The PDK used here is ASAP7 with modified .lib files: the timing, capacitance and power values were changed, while the .lef, .gds and wire RC files are unchanged. All results below are for the modified .lib, and differ from what the original PDK gives.

`src/rtl/lfsr_ctrl_pkg.sv`:
```
// lfsr_ctrl_pkg -- shared types and constants for the LFSR batch controller.
//   state_t        : controller FSM states
//   CNT_W          : width of the batch length field (0 encodes 256)
//   LFSR_WIDTH_DEF : default LFSR width
//   TAP_A_DEF/B    : default feedback taps (XNOR Fibonacci, period 63 at width 6)
package lfsr_ctrl_pkg;
  typedef enum logic [1:0] {S_IDLE, S_RUN, S_DONE} state_t;

  localparam int CNT_W          = 8;
  localparam int LFSR_WIDTH_DEF = 6;
  localparam int TAP_A_DEF      = 5;
  localparam int TAP_B_DEF      = 4;
endpackage

```
`src/rtl/lfsr_ctrl_if.sv`:
```
// lfsr_ctrl_if -- request/stream bundle for lfsr_ctrl.
//   start/count/seed_load/seed : batch request (master -> slave)
//   out_data/out_valid         : word stream (slave -> master)
//   out_ready                  : consumer backpressure (master -> slave)
//   busy/done                  : batch status (slave -> master)
import lfsr_ctrl_pkg::*;

interface lfsr_ctrl_if #(parameter int WIDTH = LFSR_WIDTH_DEF);
  logic             start;
  logic [CNT_W-1:0] count;
  logic             seed_load;
  logic [WIDTH-1:0] seed;
  logic [WIDTH-1:0] out_data;
  logic             out_valid;
  logic             out_ready;
  logic             busy;
  logic             done;

  modport master (output start, count, seed_load, seed, out_ready,
                  input  out_data, out_valid, busy, done);
  modport slave  (input  start, count, seed_load, seed, out_ready,
                  output out_data, out_valid, busy, done);
endinterface

```
`src/rtl/lfsr_ctrl_core.sv`:
```
// lfsr_core -- XNOR Fibonacci LFSR register.
//   clk, rst_n : clock, async active-low reset (state clears to zero)
//   load       : take load_val this edge (wins over en)
//   load_val   : value to load
//   en         : advance one step this edge
//   q          : current state
// All-ones is the lock-up state of XNOR feedback; zero is a legal state.
module lfsr_core #(
  parameter int WIDTH = 6,
  parameter int TAP_A = 5,
  parameter int TAP_B = 4
) (
  input  logic             clk,
  input  logic             rst_n,
  input  logic             load,
  input  logic [WIDTH-1:0] load_val,
  input  logic             en,
  output logic [WIDTH-1:0] q
);
  logic fb;

  assign fb = ~(q[TAP_A] ^ q[TAP_B]);

  always_ff @(posedge clk or negedge rst_n) begin
    if (!rst_n)    q <= '0;
    else if (load) q <= load_val;
    else if (en)   q <= {q[WIDTH-2:0], fb};
  end
endmodule

```
`src/rtl/lfsr_ctrl.sv`:
```
// lfsr_ctrl -- emits batches of LFSR words over a valid/ready stream.
//   CLK, RESETN : clock, async active-low reset
//   bus         : lfsr_ctrl_if slave (request, stream, status)
// A start in IDLE captures count (0 = 256) and optionally seeds the LFSR;
// each accepted word advances the LFSR; DONE pulses done for one cycle.
// Optional build macro: LFSR_CTRL_LOCKUP_FIX_EN -- maps an all-ones seed
// to zero and pulls an all-ones state in RUN back to zero.
import lfsr_ctrl_pkg::*;

module lfsr_ctrl #(
  parameter int WIDTH = LFSR_WIDTH_DEF,
  parameter int TAP_A = TAP_A_DEF,
  parameter int TAP_B = TAP_B_DEF
) (
  input  logic          CLK,
  input  logic          RESETN,
  lfsr_ctrl_if.slave    bus
);
  state_t           state, state_nxt;
  logic [CNT_W:0]   remaining, remaining_nxt;  // one extra bit holds 256
  logic [WIDTH-1:0] q;
  logic             start_acc, hs;
  logic             core_load;
  logic [WIDTH-1:0] core_val;

  assign start_acc = (state == S_IDLE) && bus.start;
  assign hs        = (state == S_RUN) && bus.out_ready;

`ifdef LFSR_CTRL_LOCKUP_FIX_EN
  logic             lock_fix;
  logic [WIDTH-1:0] seed_in;
  assign seed_in   = (&bus.seed) ? '0 : bus.seed;
  // Recovery is a load, so it overrides the step even without a handshake.
  assign lock_fix  = (state == S_RUN) && (&q);
  assign core_load = (start_acc && bus.seed_load) || lock_fix;
  assign core_val  = lock_fix ? '0 : seed_in;
`else
  assign core_load = start_acc && bus.seed_load;
  assign core_val  = bus.seed;
`endif

  lfsr_core #(.WIDTH(WIDTH), .TAP_A(TAP_A), .TAP_B(TAP_B)) u_core (
    .clk      (CLK),
    .rst_n    (RESETN),
    .load     (core_load),
    .load_val (core_val),
    .en       (hs),
    .q        (q)
  );

  always_ff @(posedge CLK or negedge RESETN) begin
    if (!RESETN) begin
      state     <= S_IDLE;
      remaining <= '0;
    end else begin
      state     <= state_nxt;
      remaining <= remaining_nxt;
    end
  end

  always_comb begin
    state_nxt     = state;
    remaining_nxt = remaining;
    case (state)
      S_IDLE: if (bus.start) begin
        remaining_nxt = (bus.count == '0) ? (CNT_W+1)'(1 << CNT_W) : {1'b0, bus.count};
        state_nxt     = S_RUN;
      end
      S_RUN: if (hs) begin
        remaining_nxt = remaining - 1'b1;
        if (remaining == (CNT_W+1)'(1)) state_nxt = S_DONE;
      end
      S_DONE:  state_nxt = S_IDLE;
      default: state_nxt = S_IDLE;
    endcase
  end

  // Status outputs decode state directly so reset clears them at once.
  assign bus.out_data  = q;
  assign bus.out_valid = (state == S_RUN);
  assign bus.busy      = (state != S_IDLE);
  assign bus.done      = (state == S_DONE);
endmodule

```
`src/flat_wrapper.sv`:
```
// flat-port wrapper written by rule: the top's interface ports become plain ports
module lfsr_ctrl_flat 
#(
  parameter int WIDTH = LFSR_WIDTH_DEF,
  parameter int TAP_A = TAP_A_DEF,
  parameter int TAP_B = TAP_B_DEF
)
  (CLK, RESETN, bus_start, bus_count, bus_seed_load, bus_seed, bus_out_ready, bus_out_data, bus_out_valid, bus_busy, bus_done);
  lfsr_ctrl_if #(.WIDTH(WIDTH)) bus_i ();
  input  logic CLK;
  input  logic RESETN;
  input wire logic [$bits(bus_i.start)-1:0] bus_start;
  input wire logic [$bits(bus_i.count)-1:0] bus_count;
  input wire logic [$bits(bus_i.seed_load)-1:0] bus_seed_load;
  input wire logic [$bits(bus_i.seed)-1:0] bus_seed;
  input wire logic [$bits(bus_i.out_ready)-1:0] bus_out_ready;
  output wire logic [$bits(bus_i.out_data)-1:0] bus_out_data;
  output wire logic [$bits(bus_i.out_valid)-1:0] bus_out_valid;
  output wire logic [$bits(bus_i.busy)-1:0] bus_busy;
  output wire logic [$bits(bus_i.done)-1:0] bus_done;
  assign bus_i.start = bus_start;
  assign bus_i.count = bus_count;
  assign bus_i.seed_load = bus_seed_load;
  assign bus_i.seed = bus_seed;
  assign bus_i.out_ready = bus_out_ready;
  assign bus_out_data = bus_i.out_data;
  assign bus_out_valid = bus_i.out_valid;
  assign bus_busy = bus_i.busy;
  assign bus_done = bus_i.done;
  lfsr_ctrl #(.WIDTH(WIDTH), .TAP_A(TAP_A), .TAP_B(TAP_B)) u_core (.CLK(CLK), .RESETN(RESETN), .bus(bus_i));
endmodule
```
`config.mk`:
```
export PLATFORM = asap7
export DESIGN_NAME = lfsr_ctrl_flat
export DESIGN_NICKNAME = d
export VERILOG_FILES = /design/src/rtl/lfsr_ctrl_pkg.sv /design/src/rtl/lfsr_ctrl_if.sv /design/src/rtl/lfsr_ctrl_core.sv /design/src/rtl/lfsr_ctrl.sv /design/src/flat_wrapper.sv
export SDC_FILE = /design/constraint.sdc
export NUM_CORES = 1
export LEC_CHECK = 0
export BUFFER_PORTS_ARGS = -buffer_cell BUFx2_ASAP7_75t_R
export CAP_MARGIN = 5
export CORE_ASPECT_RATIO = 0.9
export CORE_UTILIZATION = 25
export CORNER = TC
export DETAILED_ROUTE_END_ITERATION = 8
export PLACE_DENSITY_LB_ADDON = 0.15
export SLEW_MARGIN = 20
export SYNTH_ARGS = -nofsm -noshare
export SYNTH_HDL_FRONTEND = slang
export SYNTH_SLANG_ARGS = --single-unit
export TC_NLDM_LIB_FILES = /design/modified/asap7sc7p5t_AO_RVT_TT_nldm_211120.lib /design/modified/asap7sc7p5t_INVBUF_RVT_TT_nldm_220122.lib /design/modified/asap7sc7p5t_OA_RVT_TT_nldm_211120.lib /design/modified/asap7sc7p5t_SIMPLE_RVT_TT_nldm_211120.lib /design/modified/asap7sc7p5t_SEQ_RVT_TT_nldm_220123.lib
```
`constraint.sdc`:
```
# times in ps, capacitances in fF
create_clock -name CLK -period 570 [get_ports CLK]
set_clock_uncertainty 15 [all_clocks]
set_input_delay 57 -clock CLK [delete_from_list [all_inputs] [get_ports CLK]]
set_output_delay 57 -clock CLK [all_outputs]
set_load 5 [all_outputs]
```
`asap7_excerpts/config.mk`:
```
# From asap7/config.mk (excerpt)
# The design's config.mk overrides what is set with ?=.
export DONT_USE_CELLS          = *x1p*_ASAP7* *xp*_ASAP7*
export DONT_USE_CELLS          += SDF* ICG*
export IO_PLACER_H             ?= M4
export IO_PLACER_V             ?= M5
export MIN_ROUTING_LAYER       ?= M2
export MIN_CLK_ROUTING_LAYER   ?= M4
export MAX_ROUTING_LAYER       ?= M7
```
`asap7_excerpts/tech.lef`:
```
# From asap7/lef/asap7_tech_1x_201209.lef (excerpt)
LAYER M1
  TYPE ROUTING ;
  DIRECTION VERTICAL ;
  PITCH 0.036 ;
  WIDTH 0.018 ;
END M1
LAYER M2
  TYPE ROUTING ;
  DIRECTION HORIZONTAL ;
  WIDTH 0.018 ;
  PITCH 0.045 0.036 ;
END M2
LAYER M3
  TYPE ROUTING ;
  DIRECTION VERTICAL ;
  PITCH 0.036 ;
  WIDTH 0.018 ;
END M3
LAYER M4
  TYPE ROUTING ;
  DIRECTION HORIZONTAL ;
  PITCH 0.048 ;
  WIDTH 0.024 ;
END M4
LAYER M5
  TYPE ROUTING ;
  DIRECTION VERTICAL ;
  PITCH 0.048 ;
  WIDTH 0.024 ;
END M5
LAYER M6
  TYPE ROUTING ;
  DIRECTION HORIZONTAL ;
  PITCH 0.064 ;
  WIDTH 0.032 ;
END M6
LAYER M7
  TYPE ROUTING ;
  DIRECTION VERTICAL ;
  PITCH 0.064 ;
  WIDTH 0.032 ;
  TYPE ROUTING ;
  DIRECTION VERTICAL ;
END M7
# From asap7/lef/asap7sc7p5t_28_R_1x_220121a.lef (excerpt)
SITE asap7sc7p5t
  CLASS CORE ;
  SIZE 0.054 BY 0.270 ;
END asap7sc7p5t
```
`asap7_excerpts/setRC.tcl`:
```
# From asap7/setRC.tcl (excerpt)
# kohm/um and fF/um, for estimates until the routed wires are extracted.
set_layer_rc -layer M2 -resistance 4.62311E-02 -capacitance 1.84542E-01
set_layer_rc -layer M3 -resistance 3.63251E-02 -capacitance 1.53955E-01
set_layer_rc -layer M4 -resistance 2.03083E-02 -capacitance 1.89434E-01
set_layer_rc -layer M5 -resistance 1.93005E-02 -capacitance 1.71593E-01
set_layer_rc -layer M6 -resistance 1.18619E-02 -capacitance 1.76146E-01
set_layer_rc -layer M7 -resistance 1.25311E-02 -capacitance 1.47030E-01
set_wire_rc -signal -resistance 3.23151E-02 -capacitance 1.73323E-01
set_wire_rc -clock -resistance 5.13971E-02 -capacitance 1.44549E-01
```
`asap7_excerpts/modified/cells.lib`:
```
/* modified .lib: these are not the original PDK's values */
/* Excerpt of the modified library that the flow read. Cells: for some kinds of gate, the type with
   the most instances after synthesis. Some cells of the worst setup path after synthesis are
   included. Some of that path's arcs have their delay table, with only the index points near the
   path's slews and loads. Of an arc's conditions, only those that set its delay on the path are
   kept. Further tables are examples, with their first few index points only. Units and nominal
   conditions, the same in each file, are given once. Other cells, attributes and tables are
   omitted. */
/* /design/modified/asap7sc7p5t_AO_RVT_TT_nldm_211120.lib (modified) */
library (asap7sc7p5t_AO_RVT_TT_nldm_211120) {
  delay_model : table_lookup;
  capacitive_load_unit (1,ff);
  leakage_power_unit : "1pW";
  time_unit : "1ps";
  voltage_unit : "1V";
  input_threshold_pct_fall : 50;
  input_threshold_pct_rise : 50;
  nom_voltage : 0.7;
  output_threshold_pct_fall : 50;
  output_threshold_pct_rise : 50;
  slew_lower_threshold_pct_fall : 10;
  slew_lower_threshold_pct_rise : 10;
  slew_upper_threshold_pct_fall : 90;
  slew_upper_threshold_pct_rise : 90;
  lu_table_template (delay_template_7x7_x1) {
    variable_1 : input_net_transition;
    variable_2 : total_output_net_capacitance;
  }
  cell (AO21x1_ASAP7_75t_R) {
    area : 0.08748;
    leakage_power () {
      value : 150.453;
    }
    pin (Y) {
      direction : output;
      function : "(A1 * A2) + (B)";
    }
    pin (A1) {
      direction : input;
      capacitance : 0.761754;
    }
    pin (A2) {
      direction : input;
      capacitance : 0.780927;
    }
    pin (B) {
      direction : input;
      capacitance : 0.78191;
    }
  }
  cell (AOI22x1_ASAP7_75t_R) {
    area : 0.1458;
    pin (Y) {
      direction : output;
      function : "(!A1 * !B1) + (!A1 * !B2) + (!A2 * !B1) + (!A2 * !B2)";
      timing () {
        related_pin : "B1";
        timing_sense : negative_unate;
        timing_type : combinational;
        when : "(!A1 * !A2 * B2)";
        cell_fall (delay_template_7x7_x1) {
          index_1 ("40, 80");
          index_2 ("0.72, 1.44, 2.88");
          values ( \
            "17.9738, 21.0783, 26.7107", \
            "23.2481, 27.169, 33.9922" \
          );
        }
      }
    }
    pin (A1) {
      direction : input;
      capacitance : 1.46761;
    }
    pin (A2) {
      direction : input;
      capacitance : 1.65149;
    }
    pin (B1) {
      direction : input;
      capacitance : 1.33911;
    }
    pin (B2) {
      direction : input;
      capacitance : 1.53625;
    }
  }
}
/* /design/modified/asap7sc7p5t_INVBUF_RVT_TT_nldm_220122.lib (modified) */
library (asap7sc7p5t_INVBUF_RVT_TT_nldm_211120) {
  lu_table_template (delay_template_7x7_x1) {
    variable_1 : input_net_transition;
    variable_2 : total_output_net_capacitance;
  }
  cell (BUFx2_ASAP7_75t_R) {
    area : 0.0729;
    leakage_power () {
      value : 128.24;
    }
    pin (Y) {
      direction : output;
      function : "A";
      timing () {
        related_pin : "A";
        timing_sense : positive_unate;
        timing_type : combinational;
        cell_rise (delay_template_7x7_x1) {
          index_1 ("5, 10, 20");
          index_2 ("1.44, 2.88, 5.76");
          values ( \
            "20.9097, 25.0035, 32.3806", \
            "23.1046, 27.1124, 34.6247", \
            "27.0934, 31.1283, 38.4728" \
          );
        }
      }
    }
    pin (A) {
      direction : input;
      capacitance : 0.523593;
    }
  }
  cell (INVx1_ASAP7_75t_R) {
    area : 0.04374;
    leakage_power () {
      value : 55.7631;
    }
    pin (Y) {
      direction : output;
      function : "!A";
      timing () {
        related_pin : "A";
        timing_sense : negative_unate;
        timing_type : combinational;
        cell_rise (delay_template_7x7_x1) {
          index_1 ("5, 10, 20");
          index_2 ("0.72, 1.44, 2.88");
          values ( \
            "13.6762, 19.4857, 30.8395", \
            "17.2247, 22.9995, 34.2795", \
            "22.9545, 30.2318, 41.9059" \
          );
        }
      }
    }
    pin (A) {
      direction : input;
      capacitance : 0.768711;
    }
  }
}
/* /design/modified/asap7sc7p5t_OA_RVT_TT_nldm_211120.lib (modified) */
library (asap7sc7p5t_OA_RVT_TT_nldm_211120) {
  lu_table_template (delay_template_7x7_x1) {
    variable_1 : input_net_transition;
    variable_2 : total_output_net_capacitance;
  }
  power_lut_template (power_template_7x7_x1) {
    variable_1 : input_transition_time;
    variable_2 : total_output_net_capacitance;
  }
  cell (OAI22x1_ASAP7_75t_R) {
    area : 0.1458;
    leakage_power () {
      value : 290.308;
    }
    pin (Y) {
      direction : output;
      function : "(!A1 * !A2) + (!B1 * !B2)";
      timing () {
        related_pin : "B1";
        timing_sense : negative_unate;
        timing_type : combinational;
        when : "(A1 * A2 * !B2)";
        cell_rise (delay_template_7x7_x1) {
          index_1 ("10, 20, 40");
          index_2 ("0.72, 1.44");
          values ( \
            "20.3814, 24.6781", \
            "24.2681, 28.6642", \
            "30.3093, 35.509" \
          );
        }
      }
      internal_power () {
        related_pin : "B2";
        when : "(!A1 * A2 * !B1)";
        rise_power (power_template_7x7_x1) {
          index_1 ("5, 10, 20");
          index_2 ("0.72, 1.44");
          values ( \
            "0.402024, 0.402902", \
            "0.39566, 0.395813", \
            "0.390299, 0.392418" \
          );
        }
      }
    }
    pin (A1) {
      direction : input;
      capacitance : 1.42346;
    }
    pin (A2) {
      direction : input;
      capacitance : 1.60691;
    }
    pin (B1) {
      direction : input;
      capacitance : 1.30173;
    }
    pin (B2) {
      direction : input;
      capacitance : 1.49198;
    }
  }
}
/* /design/modified/asap7sc7p5t_SIMPLE_RVT_TT_nldm_211120.lib (modified) */
library (asap7sc7p5t_SIMPLE_RVT_TT_nldm_211120) {
  lu_table_template (delay_template_7x7_x1) {
    variable_1 : input_net_transition;
    variable_2 : total_output_net_capacitance;
  }
  power_lut_template (power_template_7x7_x1) {
    variable_1 : input_transition_time;
    variable_2 : total_output_net_capacitance;
  }
  cell (AND3x1_ASAP7_75t_R) {
    area : 0.08748;
    leakage_power () {
      value : 93.7068;
    }
    pin (Y) {
      direction : output;
      function : "(A * B * C)";
      internal_power () {
        related_pin : "C";
        rise_power (power_template_7x7_x1) {
          index_1 ("5, 10, 20");
          index_2 ("0.72, 1.44");
          values ( \
            "0.0567284, 0.059203", \
            "0.0548629, 0.0572241", \
            "0.0521128, 0.054255" \
          );
        }
      }
    }
    pin (A) {
      direction : input;
      capacitance : 0.813862;
    }
    pin (B) {
      direction : input;
      capacitance : 0.763161;
    }
    pin (C) {
      direction : input;
      capacitance : 0.76216;
    }
  }
  cell (AND4x2_ASAP7_75t_R) {
    area : 0.11664;
    pin (Y) {
      direction : output;
      function : "(A * B * C * D)";
      timing () {
        related_pin : "D";
        timing_sense : positive_unate;
        timing_type : combinational;
        cell_rise (delay_template_7x7_x1) {
          index_1 ("20, 40, 80");
          index_2 ("2.88, 5.76");
          values ( \
            "89.6819, 105.635", \
            "95.3986, 111.343", \
            "104.636, 120.897" \
          );
        }
      }
    }
    pin (A) {
      direction : input;
      capacitance : 0.819861;
    }
    pin (B) {
      direction : input;
      capacitance : 0.760594;
    }
    pin (C) {
      direction : input;
      capacitance : 0.757183;
    }
    pin (D) {
      direction : input;
      capacitance : 0.780826;
    }
  }
  cell (AND5x2_ASAP7_75t_R) {
    area : 0.2916;
    pin (Y) {
      direction : output;
      function : "(A * B * C * D * E)";
      timing () {
        related_pin : "C";
        timing_sense : positive_unate;
        timing_type : combinational;
        cell_rise (delay_template_7x7_x1) {
          index_1 ("40, 80, 160");
          index_2 ("5.76, 11.52, 23.04");
          values ( \
            "114.456, 141.756, 191.19", \
            "127.134, 155.042, 204.856", \
            "145.226, 173.384, 223.677" \
          );
        }
      }
    }
    pin (A) {
      direction : input;
      capacitance : 1.37643;
    }
    pin (B) {
      direction : input;
      capacitance : 1.30958;
    }
    pin (C) {
      direction : input;
      capacitance : 1.34939;
    }
    pin (D) {
      direction : input;
      capacitance : 1.30771;
    }
    pin (E) {
      direction : input;
      capacitance : 1.29021;
    }
  }
  cell (NAND2x1_ASAP7_75t_R) {
    area : 0.08748;
    leakage_power () {
      value : 125.905;
    }
    pin (Y) {
      direction : output;
      function : "(!A) + (!B)";
      timing () {
        related_pin : "A";
        timing_sense : negative_unate;
        timing_type : combinational;
        cell_rise (delay_template_7x7_x1) {
          index_1 ("5, 10");
          index_2 ("0.72, 1.44");
          values ( \
            "15.5657, 20.0119", \
            "18.1387, 22.731" \
          );
        }
      }
    }
    pin (A) {
      direction : input;
      capacitance : 1.0892;
    }
    pin (B) {
      direction : input;
      capacitance : 1.08936;
    }
  }
  cell (NOR2x1_ASAP7_75t_R) {
    area : 0.08748;
    leakage_power () {
      value : 79.6009;
    }
    pin (Y) {
      direction : output;
      function : "(!A * !B)";
      timing () {
        related_pin : "A";
        timing_sense : negative_unate;
        timing_type : combinational;
        cell_rise (delay_template_7x7_x1) {
          index_1 ("5, 10");
          index_2 ("0.72, 1.44");
          values ( \
            "10.9205, 14.2217", \
            "12.6897, 16.017" \
          );
        }
      }
    }
    pin (A) {
      direction : input;
      capacitance : 1.16158;
    }
    pin (B) {
      direction : input;
      capacitance : 1.17993;
    }
  }
  cell (OR3x1_ASAP7_75t_R) {
    area : 0.08748;
    leakage_power () {
      value : 135.338;
    }
    pin (Y) {
      direction : output;
      function : "(A) + (B) + (C)";
      timing () {
        related_pin : "A";
        timing_sense : positive_unate;
        timing_type : combinational;
        cell_rise (delay_template_7x7_x1) {
          index_1 ("5, 10, 20");
          index_2 ("0.72, 1.44");
          values ( \
            "16.897, 20.7835", \
            "19.0251, 22.9043", \
            "22.6764, 26.565" \
          );
        }
      }
    }
    pin (A) {
      direction : input;
      capacitance : 0.556018;
    }
    pin (B) {
      direction : input;
      capacitance : 0.519878;
    }
    pin (C) {
      direction : input;
      capacitance : 0.520147;
    }
  }
  cell (TIEHIx1_ASAP7_75t_R) {
    area : 0.04374;
    leakage_power () {
      value : 1.23633;
    }
    pin (H) {
      direction : output;
      function : "1";
    }
  }
  cell (XNOR2x2_ASAP7_75t_R) {
    area : 0.16038;
    leakage_power () {
      value : 307.498;
    }
    pin (Y) {
      direction : output;
      function : "(A * B) + (!A * !B)";
      timing () {
        related_pin : "A";
        timing_sense : positive_unate;
        timing_type : combinational;
        when : "B";
        cell_rise (delay_template_7x7_x1) {
          index_1 ("5, 10");
          index_2 ("1.44, 2.88");
          values ( \
            "31.9521, 37.3444", \
            "33.6367, 39.0284" \
          );
        }
      }
    }
    pin (A) {
      direction : input;
      capacitance : 1.17691;
    }
    pin (B) {
      direction : input;
      capacitance : 1.13782;
    }
  }
}
/* /design/modified/asap7sc7p5t_SEQ_RVT_TT_nldm_220123.lib (modified) */
library (asap7sc7p5t_SEQ_RVT_TT_nldm_220123) {
  lu_table_template (delay_template_7x7) {
    variable_1 : input_net_transition;
    variable_2 : total_output_net_capacitance;
  }
  power_lut_template (passive_power_template_7x1) {
    variable_1 : input_transition_time;
  }
  cell (DFFASRHQNx1_ASAP7_75t_R) {
    area : 0.37908;
    leakage_power () {
      value : 525.17;
    }
    pin (QN) {
      direction : output;
      function : "IQN";
      timing () {
        related_pin : "CLK";
        timing_sense : non_unate;
        timing_type : rising_edge;
        cell_rise (delay_template_7x7) {
          index_1 ("5, 10");
          index_2 ("2.88, 5.76");
          values ( \
            "79.952, 97.3037", \
            "82.0784, 99.4312" \
          );
        }
      }
    }
    pin (CLK) {
      direction : input;
      capacitance : 0.546221;
      internal_power () {
        when : "(!D * !RESETN * !SETN * !QN)";
        rise_power (passive_power_template_7x1) {
          index_1 ("5, 10");
          values ( \
            "0.18958, 0.187517" \
          );
        }
      }
    }
    pin (D) {
      direction : input;
      capacitance : 0.662781;
    }
    pin (RESETN) {
      direction : input;
      capacitance : 0.872952;
    }
    pin (SETN) {
      direction : input;
      capacitance : 1.27375;
    }
    ff (IQN,IQNN) {
      clear : "!SETN";
      clocked_on : "CLK";
      next_state : "!D";
      preset : "!RESETN";
    }
  }
}
```
# results with the modified .lib
* Cells and area after synthesis, for the excerpt's cell types
Instances and area:
- DFFASRHQNx1 | number 17, area of all instances 6.444 um2
- AND3x1 | number 10, area of all instances 0.875 um2
- INVx1 | number 10, area of all instances 0.437 um2
- OAI22x1 | number 9, area of all instances 1.312 um2
- AO21x1 | number 7, area of all instances 0.612 um2
- BUFx2 | number 6, area of all instances 0.437 um2
- AOI22x1 | number 3, area of all instances 0.437 um2
- NAND2x1 | number 3, area of all instances 0.262 um2
- AND5x2 | number 2, area of all instances 0.583 um2
- AND4x2 | number 2, area of all instances 0.233 um2
- OR3x1 | number 2, area of all instances 0.175 um2
- XNOR2x2 | number 1, area of all instances 0.160 um2
- NOR2x1 | number 1, area of all instances 0.087 um2
- TIEHIx1 | number 1, area of all instances 0.044 um2
- other types (14) | number 42, area of all instances 4.738 um2
- total | number 116, area of all instances 16.840 um2

* Cell delays on the worst setup path before layout
Ideal clock, no wire load.
Launch: path type register to register, clock arrival at the launching flip-flop 0.0 ps
Arc by arc:
- DFFASRHQNx1 | pins CLK to QN, edge in and out rise to rise, input slew 0.0 ps, load 5.12 fF, arc delay 91.3 ps
- AND5x2 | pins C to Y, edge in and out rise to rise, input slew 71.2 ps, load 3.72 fF, arc delay 114.5 ps
- AND4x2 | pins D to Y, edge in and out rise to rise, input slew 57.1 ps, load 2.89 fF, arc delay 99.4 ps
- AOI22x1 | pins B1 to Y, edge in and out rise to fall, input slew 50.1 ps, load 1.30 fF, arc delay 22.0 ps
- OAI22x1 | pins B1 to Y, edge in and out fall to rise, input slew 37.6 ps, load 0.66 fF, arc delay 29.2 ps
End of the path: data arrival time 356.4 ps, required time 522.1 ps, setup slack 165.7 ps

# results with the modified .lib
==> impl_metrics.tcl <==
set metrics [dict create \
    slew_violations 0 \
    synth_most_common_cell "DFFASRHQNx1" \
    synthDistinctLibCells 28 \
    clkSlewWorstSetupHoldPaths_ps 40 \
    drt_pass1_iterations 3 \
    p_sw_share_pct 56.1 \
    cp-startpoint "u_core.state[0]" \
    portBuffers 27 \
    cts.sinks 17 \
    crit_arrival_ps 384 \
    p_seq_share_pct 29.1 \
    p_int_mw 0.105 \
    grt_max_degree 21 \
    fin_crit_ps 456 \
    design.die.area_um2 104 \
    die-width_um 10.7 \
    hp-class "in -> async" \
    async_reset_ff_share_pct 100 \
    syn_area_um2 16.8 \
    synthFlopType "DFFASRHQNx1" \
    route.m3.wl_um 178 \
    final-hold-violation-count 0 \
    post_dp_cell_area_um2 20.4 \
    yosysWarnings 1 \
    setup_violations 0 \
    p_per_area_mw_per_mm2 11400 \
    yosysTopAreaCell "DFFASRHQNx1" \
    insertion_delay_ps 57 \
    start_kind "flop" \
    max_freq_mhz 2190 \
    outcome "finished clean" \
    path_class "reg -> out" \
    total_leakage_power_nw 18.2 \
    grt_pass1_vias 1233 \
    worst_pin_slew_ps 124 \
    synth_seq_area_share_pct 38.3 \
    r2r-end "u_core.remaining[8]" \
    fin_ws_ps 114 \
    reg2regPathDepth 4 \
    core_um2 64.9 \
    cts_max_level 1 \
    whs_ps 4.79 \
    num_antenna_cells 0 \
    slew_headroom_pct 61.3 \
    place_congestion 0.525 \
    rr_startpoint "u_core.remaining[0]" \
    post-cts-setup-buffers 0 \
    drt-m2-wl_um 151 \
    num_rows 28 \
    grt_pass1_wl_um 597 \
    rsz0062_at_grt "false" \
    wl_per_cell_um 1.79 \
    p_comb_share_pct 63.1 \
    wl_m4_um 21 \
    ir_worst_vdd_uv 1280 \
    ioPinCount 28 \
    cts_tree "built" \
    grt-ovfl-total 0 \
    hpwl_um 289 \
    end_kind "output pin" \
    initial_core_util_pct 25.9 \
    synthTopCellsByArea "DFFASRHQNx1 38%, OAI22x1 7.8%, OA211x2 6.2%" \
    finalInstanceArea_um2 20.9 \
    crit_required_ps 498 \
    vias 1325 \
    yosys-top-cells-count "17 x DFFASRHQNx1, 10 x AND3x1, 10 x INVx1" \
    root_buffer "BUFx2" \
    viasPerCell 6.19 \
    syn_avg_cell_area_um2 0.145 \
    clockPowerShare_pct 7.8 \
    worstPathMaxFanout 10 \
    final_core_util_pct 32.2 \
    areaGrowthSynthToFinish_pct 24.2 \
    maxCapViolations 0 \
    routed_wl_um 384 \
    drc 0 \
    ys_ff_latch 17 \
    drt-initial-drc-count 16 \
    min_period_over_period_pct 80.0 \
    finalSetupTns_ps 0 \
    numCtsBuffers 3 \
    layout.nets 178 \
    synth_top_area_share_pct 38.3 \
    detail-route-antenna-nets 0 \
    ff2ff_setup_slack_ps 126 \
    drive_gt1_share_pct 39.9 \
    power.switching_mw 0.134 \
    cts_buffer_depth 2 \
    post-place-ws_ps 134 \
    track_usage_pct 4.65 \
    die_h_um 9.79 \
    netlist_instances 116 \
]
power groups by stage:
stage                     Sequential [mW]  Combinational [mW]  Clock [mW]
final                              0.0697               0.151      0.0187
after global routing               0.0712               0.157      0.0204
after CTS                          0.0698               0.151      0.0197
after detailed placement           0.0708               0.150           0
after global placement             0.0705               0.151           0
after floorplan                    0.0558               0.148           0
per-layer routing:
| layer | up-vias | track usage (%) | share of wire [%] |
|---|---|---|---|
| M6 | 0 | 0 | 0 |
| M1 | 496 | - | - |
| M2 | 729 | 10.4 | 39 |
| M3 | 71 | 8.54 | 46 |
| M7 | - | 0 | 0 |
| M5 | 0 | 3.18 | 8.3 |
| M4 | 29 | 0.788 | 5.5 |
per-stage QoR:
step	total power, mW	cells
final	0.239	214
after global routing	0.249	214
after CTS	0.240	214
after detailed placement	0.221	208
after global placement	0.221	208
after floorplan	0.204	132
how the worst max path moves through the flow:
stage / to / slack [ps] / depth (start not counted)
floorplan: u_core.remaining[6] / 166 / 4
CTS: bus_out_valid / 113 / 4
finish: bus_out_valid / 114 / 4
global placement: u_core.remaining[8] / 140 / 4
global route: bus_out_valid / 102 / 4
detailed placement: u_core.remaining[8] / 134 / 4
sequential cells by signal (all words and copies together) (netlist names):
name and count:
u_core.remaining 9, u_core.state 2, u_core.u_core.q 6
timing repair:
item / in CTS / in global routing
gates resized for setup: 0 / 0
hold endpoints to repair: 18 / 0
hold buffers: 2 / 0
logic make-up after synthesis:
kind of cell | after synthesis | synth area share [%]
AO/OA/AOI/OAI | 41 | 29.6
XOR/XNOR | 1 | 0.952
buffers and inverters | 22 | 9.35
flip-flops | 17 | 38.3
other | 1 | 0.260
AND/OR/NAND/NOR | 34 | 21.6
layout by cell type, fill, tap and decap left out, types with 2 or more instances in the layout:
| cell | count |
|---|---|
| NAND2x1 | 3 |
| BUFx3 | 3 |
| AND4x1 | 4 |
| AND3x1 | 10 |
| OAI22x1 | 9 |
| BUFx2 | 32 |
| INVx1 | 10 |
| AOI21x1 | 5 |
| AOI22x1 | 3 |
| NAND2x2 | 2 |
| DFFASRHQNx1 | 17 |
| OA211x2 | 9 |
| AND5x2 | 2 |
| TIEHIx1 | 17 |
| OR3x1 | 2 |
| INVx4 | 2 |
| AND2x2 | 6 |
| AO21x1 | 7 |
| OA21x2 | 2 |
| AND4x2 | 2 |
| AO32x1 | 4 |
worst max-delay path, stage by stage (launching register included):
cell and delay, ps:
DFFASRHQNx1 112, INVx4 66, NAND2x2 56, INVx4 40, BUFx2 48
area by class of cell:
cell class	count	area [um2]
clock buffers	4	0.321
fillers	317	44.0
inverters	12	0.612
multi-input cells	76	8.78
flip-flops and latches	17	6.44
well taps	56	1.63
tie cells	17	0.744
repair buffers	32	2.38
Note: power is estimated with default switching activity, not from simulation.
